This design was run with modified .lib files in place of the original ASAP7 PDK's. Gate delays, capacitances and power were changed (see the excerpt below), so these are not the results of the original ASAP7. The PDK's .lef, .gds and wire RC files are unchanged.

File: config.mk
export PLATFORM = asap7
export DESIGN_NAME = mcu_bus_dec
export DESIGN_NICKNAME = d
export VERILOG_FILES = /design/src/rtl/mcu_bus_pkg.sv /design/src/rtl/mcu_addr_match.sv /design/src/rtl/mcu_bus_dec.sv
export SDC_FILE = /design/constraint.sdc
export NUM_CORES = 1
export LEC_CHECK = 0
export BUFFER_PORTS_ARGS = -buffer_cell BUFx2_ASAP7_75t_R
export CAP_MARGIN = 20
export CORE_MARGIN = 1.5
export CORE_UTILIZATION = 30
export CORNER = TC
export CTS_BUF_LIST = BUFx8_ASAP7_75t_R BUFx16f_ASAP7_75t_R
export DETAILED_ROUTE_END_ITERATION = 8
export HOLD_SLACK_MARGIN = 15.0
export REMOVE_ABC_BUFFERS = 1
export SYNTH_ARGS = -nofsm -noshare
export SYNTH_HDL_FRONTEND = slang
export SYNTH_SLANG_ARGS = --single-unit
export TC_NLDM_LIB_FILES = /design/modified/asap7sc7p5t_AO_RVT_TT_nldm_211120.lib /design/modified/asap7sc7p5t_INVBUF_RVT_TT_nldm_220122.lib /design/modified/asap7sc7p5t_OA_RVT_TT_nldm_211120.lib /design/modified/asap7sc7p5t_SIMPLE_RVT_TT_nldm_211120.lib /design/modified/asap7sc7p5t_SEQ_RVT_TT_nldm_220123.lib
File: constraint.sdc
# times in ps, capacitances in fF
create_clock -name i_clk -period 285 [get_ports i_clk]
set_input_delay 28.5 -clock i_clk [delete_from_list [all_inputs] [get_ports i_clk]]
set_output_delay 28.5 -clock i_clk [all_outputs]
set_load 1 [all_outputs]
File: src/rtl/mcu_bus_pkg.sv
// Shared types and default address map for the MCU data-space bus decoder.
// Slave 0 is the ack-handshaked register arbiter window; the rest are zero-wait windows.
package mcu_bus_pkg;

    localparam int MCU_ADDR_W  = 16;
    localparam int MCU_DATA_W  = 8;
    localparam int DEF_NUM_SLV = 4;
    localparam int DEF_TIMEOUT = 15;

    // Slice i belongs to slave i, so the listing reads from slave 3 down to slave 0.
    localparam logic [DEF_NUM_SLV*MCU_ADDR_W-1:0] DEF_SLV_BASE =
        {16'h3000, 16'h2000, 16'h0000, 16'hFE00};
    localparam logic [DEF_NUM_SLV*MCU_ADDR_W-1:0] DEF_SLV_MASK =
        {16'hF000, 16'hF000, 16'hF000, 16'hFE00};
    localparam logic [DEF_NUM_SLV-1:0] DEF_SLV_ACKED = 4'b0001;

    // Every bit of the read data is forced to this value on a read timeout.
    localparam logic ERR_RDATA_BIT = 1'b1;

    typedef enum logic [1:0] {
        IDLE   = 2'd0,
        STROBE = 2'd1,
        ACKW   = 2'd2,
        DONE   = 2'd3
    } bus_state_e;

    function automatic int sel_width(input int num_slv);
        return (num_slv > 1) ? $clog2(num_slv) : 1;
    endfunction

endpackage

File: src/rtl/mcu_addr_match.sv
// Per-slave base/mask compare followed by a priority encoder.
// When windows overlap, the lowest slave index wins.
module mcu_addr_match
    import mcu_bus_pkg::*;
#(
    parameter int                          NUM_SLV  = DEF_NUM_SLV,
    parameter int                          ADDR_W   = MCU_ADDR_W,
    parameter int                          SEL_W    = sel_width(DEF_NUM_SLV),
    parameter logic [NUM_SLV*ADDR_W-1:0]   SLV_BASE = DEF_SLV_BASE,
    parameter logic [NUM_SLV*ADDR_W-1:0]   SLV_MASK = DEF_SLV_MASK
)(
    input  logic [ADDR_W-1:0] i_addr,
    output logic              o_hit,
    output logic [SEL_W-1:0]  o_sel
);

    logic [NUM_SLV-1:0] w_match;

    for (genvar g = 0; g < NUM_SLV; g++) begin : g_cmp
        assign w_match[g] =
            ((i_addr & SLV_MASK[g*ADDR_W +: ADDR_W]) == SLV_BASE[g*ADDR_W +: ADDR_W]);
    end

    // Scan from the top so the lowest matching index is written last.
    always_comb begin
        o_hit = 1'b0;
        o_sel = '0;
        for (int i = NUM_SLV - 1; i >= 0; i--) begin
            if (w_match[i]) begin
                o_hit = 1'b1;
                o_sel = SEL_W'(i);
            end
        end
    end

endmodule

File: src/rtl/mcu_bus_dec.sv
// MCU data-space decoder: routes each access to one slave window, stalls the core
// via mem_wait, times out unanswered acked accesses and flags misses/timeouts.
//
//   state  | meaning
//   IDLE   | waiting for memwr/memrd; latches address, data, direction and hit
//   STROBE | one-cycle slave strobe; zero-wait slaves and immediate acks finish here
//   ACKW   | waiting for the selected slave's ack, timer running
//   DONE   | mem_wait released, mem_err pulses if the access failed
module mcu_bus_dec
    import mcu_bus_pkg::*;
#(
    parameter int                          NUM_SLV   = DEF_NUM_SLV,
    parameter int                          ADDR_W    = MCU_ADDR_W,
    parameter int                          DATA_W    = MCU_DATA_W,
    parameter logic [NUM_SLV*ADDR_W-1:0]   SLV_BASE  = DEF_SLV_BASE,
    parameter logic [NUM_SLV*ADDR_W-1:0]   SLV_MASK  = DEF_SLV_MASK,
    parameter logic [NUM_SLV-1:0]          SLV_ACKED = DEF_SLV_ACKED,
    parameter int                          TIMEOUT   = DEF_TIMEOUT
)(
    input  logic                        i_clk,
    input  logic                        i_rst,
    input  logic [ADDR_W-1:0]           i_memaddr,
    input  logic                        i_memwr,
    input  logic                        i_memrd,
    input  logic [DATA_W-1:0]           i_memdata_r,
    output logic [DATA_W-1:0]           o_memdata_w,
    output logic                        o_mem_wait,
    output logic                        o_mem_err,
    output logic [ADDR_W-1:0]           o_err_addr,
    output logic [ADDR_W-1:0]           o_slv_addr,
    output logic [DATA_W-1:0]           o_slv_wdata,
    output logic [NUM_SLV-1:0]          o_slv_write,
    output logic [NUM_SLV-1:0]          o_slv_read,
    input  logic [NUM_SLV*DATA_W-1:0]   i_slv_rdata,
    input  logic [NUM_SLV-1:0]          i_slv_ack
);

    localparam int                SEL_W   = sel_width(NUM_SLV);
    localparam int                TMR_W   = $clog2(TIMEOUT + 1);
    localparam logic [TMR_W-1:0]  TMR_END = TMR_W'(TIMEOUT);

    bus_state_e           r_state;
    bus_state_e           w_state_nxt;

    logic [SEL_W-1:0]     r_sel;
    logic                 r_is_wr;
    logic                 r_err;
    logic [TMR_W-1:0]     r_tmr;
    logic [ADDR_W-1:0]    r_slv_addr;
    logic [DATA_W-1:0]    r_slv_wdata;
    logic [NUM_SLV-1:0]   r_slv_write;
    logic [NUM_SLV-1:0]   r_slv_read;
    logic [DATA_W-1:0]    r_memdata_w;
    logic [ADDR_W-1:0]    r_err_addr;

    logic                 w_req;
    logic                 w_hit;
    logic [SEL_W-1:0]     w_hit_sel;
    logic [NUM_SLV-1:0]   w_onehot;
    logic                 w_sel_ack;
    logic                 w_sel_acked;
    logic [DATA_W-1:0]    w_sel_rdata;
    logic [TMR_W-1:0]     w_tmr_nxt;

    logic                 w_mem_wait;
    logic                 w_mem_err;
    logic                 w_latch;
    logic                 w_capture;
    logic                 w_fill;
    logic                 w_tmr_clr;
    logic                 w_tmr_inc;
    logic                 w_err_set;

    assign w_req    = i_memwr | i_memrd;
    assign w_onehot = NUM_SLV'(1) << w_hit_sel;

    mcu_addr_match #(
        .NUM_SLV  (NUM_SLV),
        .ADDR_W   (ADDR_W),
        .SEL_W    (SEL_W),
        .SLV_BASE (SLV_BASE),
        .SLV_MASK (SLV_MASK)
    ) u_match (
        .i_addr (i_memaddr),
        .o_hit  (w_hit),
        .o_sel  (w_hit_sel)
    );

    // Only the latched slave's ack and read data are visible to the FSM.
    always_comb begin
        w_sel_ack   = 1'b0;
        w_sel_acked = 1'b0;
        w_sel_rdata = '0;
        for (int i = 0; i < NUM_SLV; i++) begin
            if (r_sel == SEL_W'(i)) begin
                w_sel_ack   = i_slv_ack[i];
                w_sel_acked = SLV_ACKED[i];
                w_sel_rdata = i_slv_rdata[i*DATA_W +: DATA_W];
            end
        end
    end

    // Counts ACKW cycles including the current one; holds at TIMEOUT instead of wrapping.
    assign w_tmr_nxt = (r_tmr == TMR_END) ? r_tmr : r_tmr + 1'b1;

    always_ff @(posedge i_clk) begin
        if (i_rst) begin
            r_state <= IDLE;
        end else begin
            r_state <= w_state_nxt;
        end
    end

    always_comb begin
        w_state_nxt = r_state;
        w_mem_wait  = 1'b0;
        w_mem_err   = 1'b0;
        w_latch     = 1'b0;
        w_capture   = 1'b0;
        w_fill      = 1'b0;
        w_tmr_clr   = 1'b0;
        w_tmr_inc   = 1'b0;
        w_err_set   = 1'b0;

        case (r_state)
            IDLE: begin
                w_mem_wait = w_req;
                if (w_req) begin
                    w_latch = 1'b1;
                    if (w_hit) begin
                        w_state_nxt = STROBE;
                    end else begin
                        w_err_set   = 1'b1;
                        w_state_nxt = DONE;
                    end
                end
            end

            STROBE: begin
                w_mem_wait = 1'b1;
                if (!w_sel_acked || w_sel_ack) begin
                    w_capture   = !r_is_wr;
                    w_state_nxt = DONE;
                end else begin
                    w_tmr_clr   = 1'b1;
                    w_state_nxt = ACKW;
                end
            end

            ACKW: begin
                w_mem_wait = 1'b1;
                w_tmr_inc  = 1'b1;
                // An ack in the timeout cycle still completes the access cleanly.
                if (w_sel_ack) begin
                    w_capture   = !r_is_wr;
                    w_state_nxt = DONE;
                end else if (w_tmr_nxt == TMR_END) begin
                    w_fill      = !r_is_wr;
                    w_err_set   = 1'b1;
                    w_state_nxt = DONE;
                end
            end

            DONE: begin
                w_mem_err   = r_err;
                w_state_nxt = IDLE;
            end

            default: begin
                w_state_nxt = IDLE;
            end
        endcase
    end

    always_ff @(posedge i_clk) begin
        if (i_rst) begin
            r_sel       <= '0;
            r_is_wr     <= 1'b0;
            r_err       <= 1'b0;
            r_tmr       <= '0;
            r_slv_addr  <= '0;
            r_slv_wdata <= '0;
            r_slv_write <= '0;
            r_slv_read  <= '0;
            r_memdata_w <= '0;
            r_err_addr  <= '0;
        end else begin
            // Strobes are loaded only on the IDLE->STROBE edge, so they last one cycle.
            r_slv_write <= '0;
            r_slv_read  <= '0;
            // Every entry into DONE passes through a cycle that decides w_err_set.
            r_err       <= w_err_set;

            if (w_latch) begin
                r_slv_addr  <= i_memaddr;
                r_slv_wdata <= i_memdata_r;
                r_is_wr     <= i_memwr;
                r_sel       <= w_hit_sel;
                if (w_hit) begin
                    if (i_memwr) begin
                        r_slv_write <= w_onehot;
                    end else begin
                        r_slv_read  <= w_onehot;
                    end
                end
            end

            if (w_err_set) begin
                r_err_addr <= (r_state == IDLE) ? i_memaddr : r_slv_addr;
            end

            if (w_tmr_clr) begin
                r_tmr <= '0;
            end else if (w_tmr_inc) begin
                r_tmr <= w_tmr_nxt;
            end

            if (w_capture) begin
                r_memdata_w <= w_sel_rdata;
            end else if (w_fill) begin
                r_memdata_w <= {DATA_W{ERR_RDATA_BIT}};
            end
        end
    end

    assign o_memdata_w = r_memdata_w;
    assign o_mem_wait  = w_mem_wait;
    assign o_mem_err   = w_mem_err;
    assign o_err_addr  = r_err_addr;
    assign o_slv_addr  = r_slv_addr;
    assign o_slv_wdata = r_slv_wdata;
    assign o_slv_write = r_slv_write;
    assign o_slv_read  = r_slv_read;

endmodule

File: asap7_excerpts/config.mk
# Some lines of asap7/config.mk
# The design's config.mk overrides what is set with ?=.
export DONT_USE_CELLS          = *x1p*_ASAP7* *xp*_ASAP7*
export DONT_USE_CELLS          += SDF* ICG*
export PLACE_DENSITY ?= 0.60
export MIN_ROUTING_LAYER       ?= M2
export MIN_CLK_ROUTING_LAYER   ?= M4
export MAX_ROUTING_LAYER       ?= M7
File: asap7_excerpts/tech.lef
# Some lines of asap7/lef/asap7_tech_1x_201209.lef
LAYER M1
  TYPE ROUTING ;
  DIRECTION VERTICAL ;
  PITCH 0.036 ;
  WIDTH 0.018 ;
END M1
LAYER M2
  TYPE ROUTING ;
  DIRECTION HORIZONTAL ;
  WIDTH 0.018 ;
  PITCH 0.045 0.036 ;
END M2
LAYER M3
  TYPE ROUTING ;
  DIRECTION VERTICAL ;
  PITCH 0.036 ;
  WIDTH 0.018 ;
END M3
LAYER M4
  TYPE ROUTING ;
  DIRECTION HORIZONTAL ;
  PITCH 0.048 ;
  WIDTH 0.024 ;
END M4
LAYER M5
  TYPE ROUTING ;
  DIRECTION VERTICAL ;
  PITCH 0.048 ;
  WIDTH 0.024 ;
END M5
LAYER M6
  TYPE ROUTING ;
  DIRECTION HORIZONTAL ;
  PITCH 0.064 ;
  WIDTH 0.032 ;
END M6
LAYER M7
  TYPE ROUTING ;
  DIRECTION VERTICAL ;
  PITCH 0.064 ;
  WIDTH 0.032 ;
  TYPE ROUTING ;
  DIRECTION VERTICAL ;
END M7
# Some lines of asap7/lef/asap7sc7p5t_28_R_1x_220121a.lef
SITE asap7sc7p5t
  CLASS CORE ;
  SIZE 0.054 BY 0.270 ;
END asap7sc7p5t
File: asap7_excerpts/setRC.tcl
# Some lines of asap7/setRC.tcl
# Resistance in kohm and capacitance in fF, per um of wire. Final timing uses extracted values instead.
set_layer_rc -layer M2 -resistance 4.62311E-02 -capacitance 1.84542E-01
set_layer_rc -layer M3 -resistance 3.63251E-02 -capacitance 1.53955E-01
set_layer_rc -layer M4 -resistance 2.03083E-02 -capacitance 1.89434E-01
set_layer_rc -layer M5 -resistance 1.93005E-02 -capacitance 1.71593E-01
set_layer_rc -layer M6 -resistance 1.18619E-02 -capacitance 1.76146E-01
set_layer_rc -layer M7 -resistance 1.25311E-02 -capacitance 1.47030E-01
set_wire_rc -signal -resistance 3.23151E-02 -capacitance 1.73323E-01
set_wire_rc -clock -resistance 5.13971E-02 -capacitance 1.44549E-01
File: asap7_excerpts/modified/cells.lib
/* modified .lib: these are not the original PDK's values */
/* Excerpt of the modified library that the flow read. Cells: for some kinds of gate, the type with
   the most total area after synthesis of run 1. It also covers part of the worst setup path after
   synthesis of run 1. Delay tables are given for some arcs of that path, cut to the rows and
   columns near its slews and loads. Of an arc's conditions, only those that set its delay on the
   path are kept. Further tables are examples, with their first few index points only. Units and
   nominal conditions, the same in each file, are given once. Everything else is left out. */
/* /design/modified/asap7sc7p5t_AO_RVT_TT_nldm_211120.lib (modified) */
library (asap7sc7p5t_AO_RVT_TT_nldm_211120) {
  delay_model : table_lookup;
  capacitive_load_unit (1,ff);
  leakage_power_unit : "1pW";
  time_unit : "1ps";
  voltage_unit : "1V";
  nom_voltage : 0.7;
  lu_table_template (delay_template_7x7_x1) {
    variable_1 : input_net_transition;
    variable_2 : total_output_net_capacitance;
  }
  cell (AO21x1_ASAP7_75t_R) {
    area : 0.08748;
    leakage_power () {
      value : 205.053;
    }
    pin (Y) {
      direction : output;
      function : "(A1 * A2) + (B)";
      timing () {
        related_pin : "A1";
        timing_sense : positive_unate;
        timing_type : combinational;
        cell_rise (delay_template_7x7_x1) {
          index_1 ("5, 10, 20");
          index_2 ("0.72, 1.44");
          values ( \
            "9.59224, 11.475", \
            "10.2296, 12.1114", \
            "11.4004, 13.2842" \
          );
        }
      }
    }
    pin (A1) {
      direction : input;
      capacitance : 0.739513;
    }
    pin (A2) {
      direction : input;
      capacitance : 0.758127;
    }
    pin (B) {
      direction : input;
      capacitance : 0.75908;
    }
  }
}
/* /design/modified/asap7sc7p5t_INVBUF_RVT_TT_nldm_220122.lib (modified) */
library (asap7sc7p5t_INVBUF_RVT_TT_nldm_211120) {
  lu_table_template (delay_template_7x7_x1) {
    variable_1 : input_net_transition;
    variable_2 : total_output_net_capacitance;
  }
  power_lut_template (power_template_7x7_x1) {
    variable_1 : input_transition_time;
    variable_2 : total_output_net_capacitance;
  }
  cell (BUFx2_ASAP7_75t_R) {
    area : 0.0729;
    leakage_power () {
      value : 159.618;
    }
    pin (Y) {
      direction : output;
      function : "A";
    }
    pin (A) {
      direction : input;
      capacitance : 0.65182;
    }
  }
  cell (BUFx6f_ASAP7_75t_R) {
    area : 0.1458;
    pin (Y) {
      direction : output;
      function : "A";
      timing () {
        related_pin : "A";
        timing_sense : positive_unate;
        timing_type : combinational;
        cell_rise (delay_template_7x7_x1) {
          index_1 ("10, 20, 40");
          index_2 ("5.76, 11.52, 23.04");
          values ( \
            "13.5622, 16.6284, 22.35", \
            "15.9352, 18.9886, 24.7051", \
            "19.5773, 22.6643, 28.4093" \
          );
        }
      }
    }
    pin (A) {
      direction : input;
      capacitance : 1.4675;
    }
  }
  cell (INVx1_ASAP7_75t_R) {
    area : 0.04374;
    leakage_power () {
      value : 62.4137;
    }
    pin (Y) {
      direction : output;
      function : "!A";
      timing () {
        related_pin : "A";
        timing_sense : negative_unate;
        timing_type : combinational;
        cell_rise (delay_template_7x7_x1) {
          index_1 ("5, 10");
          index_2 ("0.72, 1.44");
          values ( \
            "4.00615, 5.70792", \
            "5.04563, 6.73722" \
          );
        }
      }
      internal_power () {
        related_pin : "A";
        rise_power (power_template_7x7_x1) {
          index_1 ("5, 10");
          index_2 ("0.72, 1.44, 2.88");
          values ( \
            "0.10334, 0.106043, 0.10787", \
            "0.0988014, 0.101352, 0.102133" \
          );
        }
      }
    }
    pin (A) {
      direction : input;
      capacitance : 0.694319;
    }
  }
}
/* /design/modified/asap7sc7p5t_OA_RVT_TT_nldm_211120.lib (modified) */
library (asap7sc7p5t_OA_RVT_TT_nldm_211120) {
  lu_table_template (delay_template_7x7_x1) {
    variable_1 : input_net_transition;
    variable_2 : total_output_net_capacitance;
  }
  power_lut_template (power_template_7x7_x1) {
    variable_1 : input_transition_time;
    variable_2 : total_output_net_capacitance;
  }
  cell (OA211x2_ASAP7_75t_R) {
    area : 0.11664;
    leakage_power () {
      value : 180.628;
    }
    pin (Y) {
      direction : output;
      function : "(A1 * B * C) + (A2 * B * C)";
      internal_power () {
        related_pin : "C";
        when : "(!A1 * A2 * B)";
        rise_power (power_template_7x7_x1) {
          index_1 ("5, 10");
          index_2 ("1.44, 2.88, 5.76");
          values ( \
            "0.138663, 0.143217, 0.149037", \
            "0.13721, 0.141868, 0.148087" \
          );
        }
      }
    }
    pin (A1) {
      direction : input;
      capacitance : 0.527139;
    }
    pin (A2) {
      direction : input;
      capacitance : 0.558261;
    }
    pin (B) {
      direction : input;
      capacitance : 0.425317;
    }
    pin (C) {
      direction : input;
      capacitance : 0.43681;
    }
  }
  cell (OAI21x1_ASAP7_75t_R) {
    area : 0.11664;
    pin (Y) {
      direction : output;
      function : "(!A1 * !A2) + (!B)";
      timing () {
        related_pin : "B";
        timing_sense : negative_unate;
        timing_type : combinational;
        when : "(!A1 * A2)";
        cell_rise (delay_template_7x7_x1) {
          index_1 ("5, 10, 20, 40");
          index_2 ("0.72, 1.44");
          values ( \
            "6.47206, 8.1198", \
            "8.36278, 10.1479", \
            "11.0664, 13.5042", \
            "14.721, 18.1939" \
          );
        }
      }
    }
    pin (A1) {
      direction : input;
      capacitance : 1.20139;
    }
    pin (A2) {
      direction : input;
      capacitance : 1.0287;
    }
    pin (B) {
      direction : input;
      capacitance : 1.35075;
    }
  }
}
/* /design/modified/asap7sc7p5t_SIMPLE_RVT_TT_nldm_211120.lib (modified) */
library (asap7sc7p5t_SIMPLE_RVT_TT_nldm_211120) {
  lu_table_template (delay_template_7x7_x1) {
    variable_1 : input_net_transition;
    variable_2 : total_output_net_capacitance;
  }
  cell (AND3x1_ASAP7_75t_R) {
    area : 0.08748;
    leakage_power () {
      value : 126.958;
    }
    pin (Y) {
      direction : output;
      function : "(A * B * C)";
      timing () {
        related_pin : "A";
        timing_sense : positive_unate;
        timing_type : combinational;
        cell_rise (delay_template_7x7_x1) {
          index_1 ("5, 10");
          index_2 ("0.72, 1.44, 2.88");
          values ( \
            "17.0845, 20.0348, 25.0803", \
            "18.0952, 21.0824, 26.0699" \
          );
        }
      }
    }
    pin (A) {
      direction : input;
      capacitance : 0.802067;
    }
    pin (B) {
      direction : input;
      capacitance : 0.7521;
    }
    pin (C) {
      direction : input;
      capacitance : 0.751114;
    }
  }
  cell (NAND2x1_ASAP7_75t_R) {
    area : 0.08748;
    leakage_power () {
      value : 81.1996;
    }
    pin (Y) {
      direction : output;
      function : "(!A) + (!B)";
      timing () {
        related_pin : "A";
        timing_sense : negative_unate;
        timing_type : combinational;
        cell_fall (delay_template_7x7_x1) {
          index_1 ("10, 20, 40");
          index_2 ("0.72, 1.44, 2.88");
          values ( \
            "7.31423, 9.0807, 12.5396", \
            "8.82846, 10.9069, 14.5978", \
            "10.9746, 13.5366, 17.8509" \
          );
        }
      }
    }
    pin (A) {
      direction : input;
      capacitance : 1.15851;
    }
    pin (B) {
      direction : input;
      capacitance : 1.15869;
    }
  }
  cell (NOR2x1_ASAP7_75t_R) {
    area : 0.08748;
    leakage_power () {
      value : 96.8341;
    }
    pin (Y) {
      direction : output;
      function : "(!A * !B)";
      timing () {
        related_pin : "A";
        timing_sense : negative_unate;
        timing_type : combinational;
        cell_rise (delay_template_7x7_x1) {
          index_1 ("5, 10");
          index_2 ("0.72, 1.44, 2.88");
          values ( \
            "6.45732, 8.40936, 12.2549", \
            "7.50346, 9.4709, 13.3364" \
          );
        }
      }
    }
    pin (A) {
      direction : input;
      capacitance : 1.0314;
    }
    pin (B) {
      direction : input;
      capacitance : 1.0477;
    }
  }
  cell (OR2x2_ASAP7_75t_R) {
    area : 0.08748;
    leakage_power () {
      value : 171.212;
    }
    pin (Y) {
      direction : output;
      function : "(A) + (B)";
    }
    pin (A) {
      direction : input;
      capacitance : 0.633396;
    }
    pin (B) {
      direction : input;
      capacitance : 0.650955;
    }
  }
  cell (OR4x1_ASAP7_75t_R) {
    area : 0.10206;
    pin (Y) {
      direction : output;
      function : "(A) + (B) + (C) + (D)";
      timing () {
        related_pin : "D";
        timing_sense : positive_unate;
        timing_type : combinational;
        cell_fall (delay_template_7x7_x1) {
          index_1 ("5, 10");
          index_2 ("0.72, 1.44, 2.88");
          values ( \
            "27.5055, 30.5586, 35.5078", \
            "28.2635, 31.3071, 36.2555" \
          );
        }
      }
    }
    pin (A) {
      direction : input;
      capacitance : 0.745219;
    }
    pin (B) {
      direction : input;
      capacitance : 0.689819;
    }
    pin (C) {
      direction : input;
      capacitance : 0.684721;
    }
    pin (D) {
      direction : input;
      capacitance : 0.70904;
    }
  }
  cell (XNOR2x2_ASAP7_75t_R) {
    area : 0.16038;
    leakage_power () {
      value : 293.306;
    }
    pin (Y) {
      direction : output;
      function : "(A * B) + (!A * !B)";
      timing () {
        related_pin : "A";
        timing_sense : positive_unate;
        timing_type : combinational;
        when : "B";
        cell_rise (delay_template_7x7_x1) {
          index_1 ("5, 10");
          index_2 ("1.44, 2.88");
          values ( \
            "14.0768, 16.4524", \
            "14.819, 17.1943" \
          );
        }
      }
    }
    pin (A) {
      direction : input;
      capacitance : 0.924022;
    }
    pin (B) {
      direction : input;
      capacitance : 0.893331;
    }
  }
}
/* /design/modified/asap7sc7p5t_SEQ_RVT_TT_nldm_220123.lib (modified) */
library (asap7sc7p5t_SEQ_RVT_TT_nldm_220123) {
  lu_table_template (delay_template_7x7) {
    variable_1 : input_net_transition;
    variable_2 : total_output_net_capacitance;
  }
  power_lut_template (passive_power_template_7x1) {
    variable_1 : input_transition_time;
  }
  cell (DFFHQNx1_ASAP7_75t_R) {
    area : 0.2916;
    leakage_power () {
      value : 220.548;
    }
    pin (QN) {
      direction : output;
      function : "IQN";
      timing () {
        related_pin : "CLK";
        timing_sense : non_unate;
        timing_type : rising_edge;
        cell_rise (delay_template_7x7) {
          index_1 ("5, 10");
          index_2 ("0.72, 1.44, 2.88");
          values ( \
            "33.2888, 36.7485, 42.3834", \
            "34.514, 37.9777, 43.6137" \
          );
        }
      }
    }
    pin (CLK) {
      direction : input;
      capacitance : 0.517462;
      internal_power () {
        when : "(!D * !QN)";
        fall_power (passive_power_template_7x1) {
          index_1 ("5, 10");
          values ( \
            "0.602529, 0.598925" \
          );
        }
      }
    }
    pin (D) {
      direction : input;
      capacitance : 0.609116;
    }
    ff (IQN,IQNN) {
      clocked_on : "CLK";
      next_state : "!D";
    }
  }
}
The following results are with the modified .lib, not the original.
# == Cells and area after synthesis of run 1, for the excerpt's cell types ==
# synth_cells_by_type
cell,count,area_um2
DFFHQNx1,66,19.246
OA211x2,37,4.316
INVx1,86,3.762
AO21x1,33,2.887
NAND2x1,31,2.712
OAI21x1,20,2.333
OR2x2,25,2.187
AND3x1,24,2.100
OR4x1,18,1.837
BUFx2,24,1.750
NOR2x1,11,0.962
BUFx6f,2,0.292
XNOR2x2,1,0.160
other types (13),49,6.313
all cells,427,50.855

# == Cell delays on the worst setup path before layout of run 1 ==
# OpenSTA, ideal clock, no wires.
# synth_launch
kind,reg2reg
launch_clk_at_ps,0.0
# synth_path_arcs
cell,arc,edge_in_out,input_transition_ps,load_fF,arc_delay_ps
DFFHQNx1,CLK to QN,rise to rise,0.0,2.62,40.2
BUFx6f,A to Y,rise to rise,24.8,9.30,18.7
NAND2x1,A to Y,rise to fall,13.1,0.42,7.0
OA211x2,B to Y,fall to fall,5.7,2.37,41.7
OA21x2,A2 to Y,fall to fall,20.7,1.47,31.4
BUFx6f,A to Y,fall to fall,12.6,9.22,16.7
BUFx12f,A to Y,fall to fall,10.9,7.09,13.7
OR4x1,D to Y,fall to fall,6.8,1.35,30.4
OAI21x1,B to Y,fall to rise,13.9,0.61,9.1
# synth_capture
arrival_time_ps,208.8
t_required_ps,270.0
setup_slack_ps,61.2

The following results are with the modified .lib, not the original.
==> impl_metrics.yaml, run 1 <==
final_layout:
  multi_input_area_um2: 25.19
  insertedDiodeCount: 0
  post-route-util: 0.3830
  layout-drive-gt1-share: 0.4132
  area.sequential_um2: 19.25
  nets: 606
  syn2layout_area_growth_pct: 23.85
  fill_cells: 853
detailed_routing:
  wl_m4_um: 112
  viasPerCell: 6.465
  first_pass_iters: 4
  wl_per_cell_um: 2.019
  wl_m2_um: 493
  ant_nets: 0
  drt_iter0_markers: 103
  routed.top_layer: "M5"
  wirelength_um: 1294
  drcViolationCount: 0
  vias: 4144
  m3WireLength_um: 582
logic_synthesis:
  synth_cell_types: 26
  synth_top_area_frac: 0.3784
  syn_area_um2: 50.86
  synthTopCellsByArea: "DFFHQNx1 38%, OA211x2 8.5%, INVx1 7.4%"
  yosysTopAreaCell: "DFFHQNx1"
  seq_area_frac_synth: 0.3784
  syn_inst: 427
  ys_seq_elements: 66
  async_reset_ff_frac: 0
  synthFlopType: "DFFHQNx1"
  yosysMostFrequentCell: "INVx1"
  yosysWarningCount: 1
  avgSynthCellArea_um2: 0.1191
  synthTopCellsByCount: "86 x INVx1, 66 x DFFHQNx1, 37 x OA211x2"
status:
  status: "completed"
critical_path:
  worstPathArrival_ps: 294
  critPathSlowestCell: "OA21x2"
  cp_cell_sequence: "NAND2x1, OA211x2, OA21x2, NOR2x2, OAI21x1"
  startpoint_type: "register"
  required_ps: 311
  path_class: "reg2reg"
  max_stage_delay_ps: 62
  end_kind: "register"
  rrSetupSlack_ps: 16
  path_max_fanout: 17
floorplanning:
  start_util: 0.3092
  fp.dieW_um: 16.02
  rows: 47
  core_um2: 164.5
  dieArea_um2: 256.6
  io_pins: 122
  die_y_um: 16.02
sta:
  setup_viol: 0
  grt_setup_unrepaired: "false"
  fmax_mhz: 3724
  period_minus_slack_ps: 268.5
  fin_tns_setup_ps: 0
  worst_slew_pin_slew_ps: 93.41
  slew_viol_final: 0
  finClkSkew_ps: 2.229
  finalHoldViolCount: 0
  relSlewSlack: 0.7081
  finalCritPeriodShare: 0.9422
clock_tree:
  clockBufferDepth: 2
  cts_setup_buffers: 0
  cts-root-buf: "BUFx8"
  clkTransAtPathRegs_ps: 11
  cts-htree-levels: 3
  insertion_delay_ps: 39
  numCtsBuffers: 9
  clock_sinks: 66
  tritoncts: "done"
global_routing:
  grt_max_degree: 37
  grt_pass1_wl_um: 2016
  grt_overflow: 0
  grt.total_usage: 0.06150
  first_global_vias: 3930
place:
  numPortBuffers: 121
  routabilityCongestion: 0.5302
  dp.final_hpwl_um: 977.1
power_and_ir_drop:
  p_switching_mw: 0.3053
  powerDensity_mw_per_mm2: 14180
  power_frac_comb: 0.319
  vdd_drop_max_v: 0.003166
  p_int_mw: 0.5876
  switching_share: 0.3419
  pwr-share-seq: 0.422
  p_clk_frac: 0.259
  power_leakage_nw: 62.05
min_path:
  min_path_type: "in2reg"
job:
  drv_cap: 0
-- routing by layer --
layer	up-vias	track usage
M1	1650	-
M2	2162	0.1289
M3	235	0.1138
M4	97	0.02320
M5	0	0.03615
M6	0	0
M7	-	0
-- through the flow --
step / total power [mW] / hold slack, ps / instance area (µm²) / instances / setup WS, ps
6_report: 0.8930 / 16.73 / 62.99 / 641 / 16.48
2_1_floorplan: 0.5795 / 24.47 / 48.20 / 398 / -70.17
3_5_place_dp: 0.6708 / 40.21 / 60.73 / 624 / 23.48
3_3_place_gp: 0.6681 / 39.46 / 60.73 / 624 / 27.32
4_1_cts: 0.8996 / 15.05 / 62.99 / 641 / 21.20
5_1_grt: 0.9239 / 17.34 / 62.99 / 641 / 7.983
-- power groups by stage --
| stage | Clock, mW | Combinational (mW) | Sequential [mW] |
|---|---|---|---|
| 3_5_place_dp | 0 | 0.287 | 0.384 |
| 2_1_floorplan | 0 | 0.182 | 0.398 |
| 4_1_cts | 0.235 | 0.288 | 0.377 |
| 3_3_place_gp | 0 | 0.285 | 0.384 |
| 6_report | 0.231 | 0.285 | 0.377 |
| 5_1_grt | 0.244 | 0.302 | 0.379 |
-- final cells by class --
cell class | count | area share
Multi-Input combinational cell | 246 | 0.4000
Clock inverter | 5 | 0.004167
Inverter | 86 | 0.05972
Sequential cell | 66 | 0.3056
Timing Repair Buffer | 133 | 0.1565
Tap cell | 94 | 0.04352
Clock buffer | 11 | 0.03056
-- path summary, 6_finish.rpt --
path	start	end	depth (start not counted)
hold reg to reg	o_memdata_w[5]	o_memdata_w[5]	1
setup / recovery	r_sel[0]	o_err_addr[13]	5
hold / removal	i_memwr	o_slv_read[1]	3
setup reg to reg	r_sel[0]	o_err_addr[13]	5
-- critical path: cells and delay by family (launching register included) --
family	cells	cell delay (ps)
flip-flops	1	55
AO/OA/AOI/OAI	3	125
AND/OR/NAND/NOR	2	66
-- cell families (layout without fill, tap and decap cells) --
group | count (synthesis) | count (layout) | share of synthesized area
AO/OA/AOI/OAI | 114 | 114 | 0.2577
XOR/XNOR | 1 | 1 | 0.003154
buffers and inverters | 115 | 235 | 0.1261
flip-flops | 66 | 66 | 0.3784
AND/OR/NAND/NOR | 131 | 131 | 0.2345
-- cell usage in the layout (no fill, tap or decap), types with 4 or more instances in the layout --
master    instances
NAND2x1          31
INVx1            89
BUFx3            11
DFFHQNx1         66
AOI221x1          8
AND3x1           24
BUFx2           122
BUFx8            11
OA21x2            7
OAI21x1          20
OA211x2          37
OR2x2            25
AND2x2            9
NOR2x1           11
AO21x1           33
AOI21x1           4
OR3x1             7
OR4x1            18
-- flip-flops by register name (all words and copies together), names as in the netlist, 2 cells and up --
signal / flops
o_err_addr: 16
o_slv_addr: 16
o_memdata_w: 8
o_slv_wdata: 8
o_slv_read: 4
o_slv_write: 4
r_tmr: 4
r_sel: 2
r_state: 2
-- timing repair --
action | CTS | global route
hold buffers | 1 | 0
endpoints found under the hold margin | 3 | 0
endpoints found under the setup margin | 0 | 0
resized for setup | 0 | 0
Note: power is estimated with default switching activity, not from simulation.
==> run 2, diff against run 1 <==
--- a/config.mk
+++ b/config.mk
@@ -7,12 +7,15 @@
 export LEC_CHECK = 0
 export BUFFER_PORTS_ARGS = -buffer_cell BUFx2_ASAP7_75t_R
 export CAP_MARGIN = 20
+export CELL_PAD_IN_SITES_DETAIL_PLACEMENT = 2
+export CELL_PAD_IN_SITES_GLOBAL_PLACEMENT = 2
 export CORE_MARGIN = 1.5
 export CORE_UTILIZATION = 30
 export CORNER = TC
 export CTS_BUF_LIST = BUFx8_ASAP7_75t_R BUFx16f_ASAP7_75t_R
 export DETAILED_ROUTE_END_ITERATION = 8
 export HOLD_SLACK_MARGIN = 15.0
+export PLACE_DENSITY_LB_ADDON = 0.1
 export REMOVE_ABC_BUFFERS = 1
 export SYNTH_ARGS = -nofsm -noshare
 export SYNTH_HDL_FRONTEND = slang
The following results are with the modified .lib, not the original.
==> run 2 against run 1 <==
Via count is essentially flat. Die area is the same. Critical path depth is the same. Worst hold slack gained 5.3 ps. Combinational power grew 2%. Setup slack gained 7.2 ps. Flip-flop and latch count is the same. Clock skew grew 0.56 ps. Power grew 0.26%. First-iteration DRC count shrank 17%. Clock power is essentially flat. Largest cell class unchanged. Largest power group unchanged.
==> impl_metrics.yaml, run 2 (same netlist as run 1, synthesis figures left out) <==
detailed_routing:
  wl_per_cell_um: 2.216
  wl_m2_um: 611
  first_pass_iters: 4
  m3WireLength_um: 628
  viasPerCell: 6.423
  drcViolationCount: 0
  wirelength_um: 1429
  wl_m4_um: 82
  vias: 4143
  drt_iter0_markers: 86
  ant_nets: 0
critical_path:
  cp_cell_sequence: "NAND2x1, OA211x2, OA21x2, NOR2x2, OAI21x1"
  path_class: "reg2reg"
  end_kind: "register"
  required_ps: 311
  rrSetupSlack_ps: 24
  r2r_start: "r_sel[0]"
  r2r_end: "o_err_addr[12]"
  reg2reg_depth: 5
  worstPathArrival_ps: 287
  critPathSlowestCell: "OA21x2"
  max_stage_delay_ps: 60
  startpoint_type: "register"
  path_max_fanout: 17
floorplanning:
  io_pins: 122
  start_util: 0.3092
  core_um2: 164.5
  dieArea_um2: 256.6
  die_y_um: 16.02
  fp.dieW_um: 16.02
  rows: 47
global_routing:
  first_global_vias: 4191
  grt_overflow: 0
  grt_pass1_wl_um: 2217
  grt_max_degree: 29
  grt.total_usage: 0.06789
final_layout:
  post-route-util: 0.3848
  final_common_cell: "BUFx2"
  most-common-layout-cells: "123 x BUFx2, 87 x INVx1, 66 x DFFHQNx1"
  nets: 610
  layout-drive-gt1-share: 0.4211
  syn2layout_area_growth_pct: 24.43
  insertedDiodeCount: 0
  design_area_um2: 63.28
sta:
  layout_setup_ws_ps: 23.70
  finalHoldViolCount: 0
  timing.hold.ws_ps: 22.01
  finalCritPeriodShare: 0.9168
  fmax_mhz: 3827
  slew_viol_final: 0
  period_minus_slack_ps: 261.3
  finClkSkew_ps: 2.788
  worst_slew_pin_slew_ps: 100.4
  relSlewSlack: 0.6862
  fin_tns_setup_ps: 0
  grt_setup_unrepaired: "false"
  setup_viol: 0
place:
  numPortBuffers: 121
  dp.final_hpwl_um: 1110
  post_dp_cell_area_um2: 60.99
  pre_cts_slack_ps: 27.12
  routabilityCongestion: 0.5421
power_and_ir_drop:
  switching_share: 0.3507
  p_clk_frac: 0.256
  vdd_drop_max_v: 0.002605
  power_leakage_nw: 62.51
  p_switching_mw: 0.3140
  p_int_mw: 0.5812
  powerDensity_mw_per_mm2: 14150
  power_frac_comb: 0.326
  pwr-share-seq: 0.418
clock_tree:
  insertion_delay_ps: 40
  numCtsBuffers: 9
  clock_sinks: 66
  cts-root-buf: "BUFx8"
  cts-htree-levels: 3
  clockBufferDepth: 2
  clkTransAtPathRegs_ps: 13
  tritoncts: "done"
min_path:
  worstHoldStart: "i_slv_rdata[6]"
  holdPathStages: 5
  holdPathEnd: "o_memdata_w[6]"
  min_path_type: "in2reg"
status:
  status: "completed"
job:
  drv_cap: 0
## run 2: timing repair
action | in CTS | in global routing
endpoints found under the hold margin | 4 | 0
gates resized for setup | 0 | 0
setup buffers | 0 | 0
hold buffers | 2 | 0
## run 2: layer usage
metal | global-route usage | vias to the layer above
M7 | 0 | -
M6 | 0 | 0
M5 | 0.03849 | 2
M4 | 0.02154 | 92
M3 | 0.1239 | 158
M2 | 0.1493 | 2233
M1 | - | 1658
## run 2: critical path, delay by kind of cell (launching register included)
| kind | cells | cell delay (ps) |
|---|---|---|
| flops | 1 | 54 |
| compound gates | 3 | 122 |
| simple gates | 2 | 63 |
## run 2: metrics by stage
stage	power, mW	cells
2_1_floorplan	0.5795	398
3_3_place_gp	0.6743	627
3_5_place_dp	0.6774	627
4_1_cts	0.9060	645
5_1_grt	0.9304	645
6_report	0.8953	645
## run 2: final cells by class
| class | count | area (µm²) |
|---|---|---|
| fill | 1084 | 101.2 |
| multi-input combinational | 246 | 25.19 |
| sequential | 66 | 19.25 |
| timing repair buffer | 137 | 10.19 |
| inverter | 86 | 3.762 |
| tap | 94 | 2.741 |
| clock buffer | 10 | 1.750 |
| clock inverter | 6 | 0.3937 |
## run 2: worst max path at each step
stage,from,end,slack [ps],cells past startpoint
6_report,r_sel[0],o_err_addr[12],24,5
4_1_cts,r_sel[0],o_err_addr[1],23,5
2_1_floorplan,r_state[1],o_err_addr[0],-70,5
3_3_place_gp,r_sel[0],o_err_addr[6],31,5
5_1_grt,r_sel[0],o_err_addr[1],13,5
3_5_place_dp,r_sel[0],o_err_addr[1],27,5
## run 2: power groups by stage
| stage | clock network (mW) | logic [mW] | registers (mW) |
|---|---|---|---|
| detailed placement | 0 | 0.295 | 0.382 |
| floorplan | 0 | 0.182 | 0.398 |
| CTS | 0.234 | 0.297 | 0.375 |
| global route | 0.243 | 0.311 | 0.376 |
| finish | 0.229 | 0.292 | 0.374 |
| global placement | 0 | 0.293 | 0.382 |
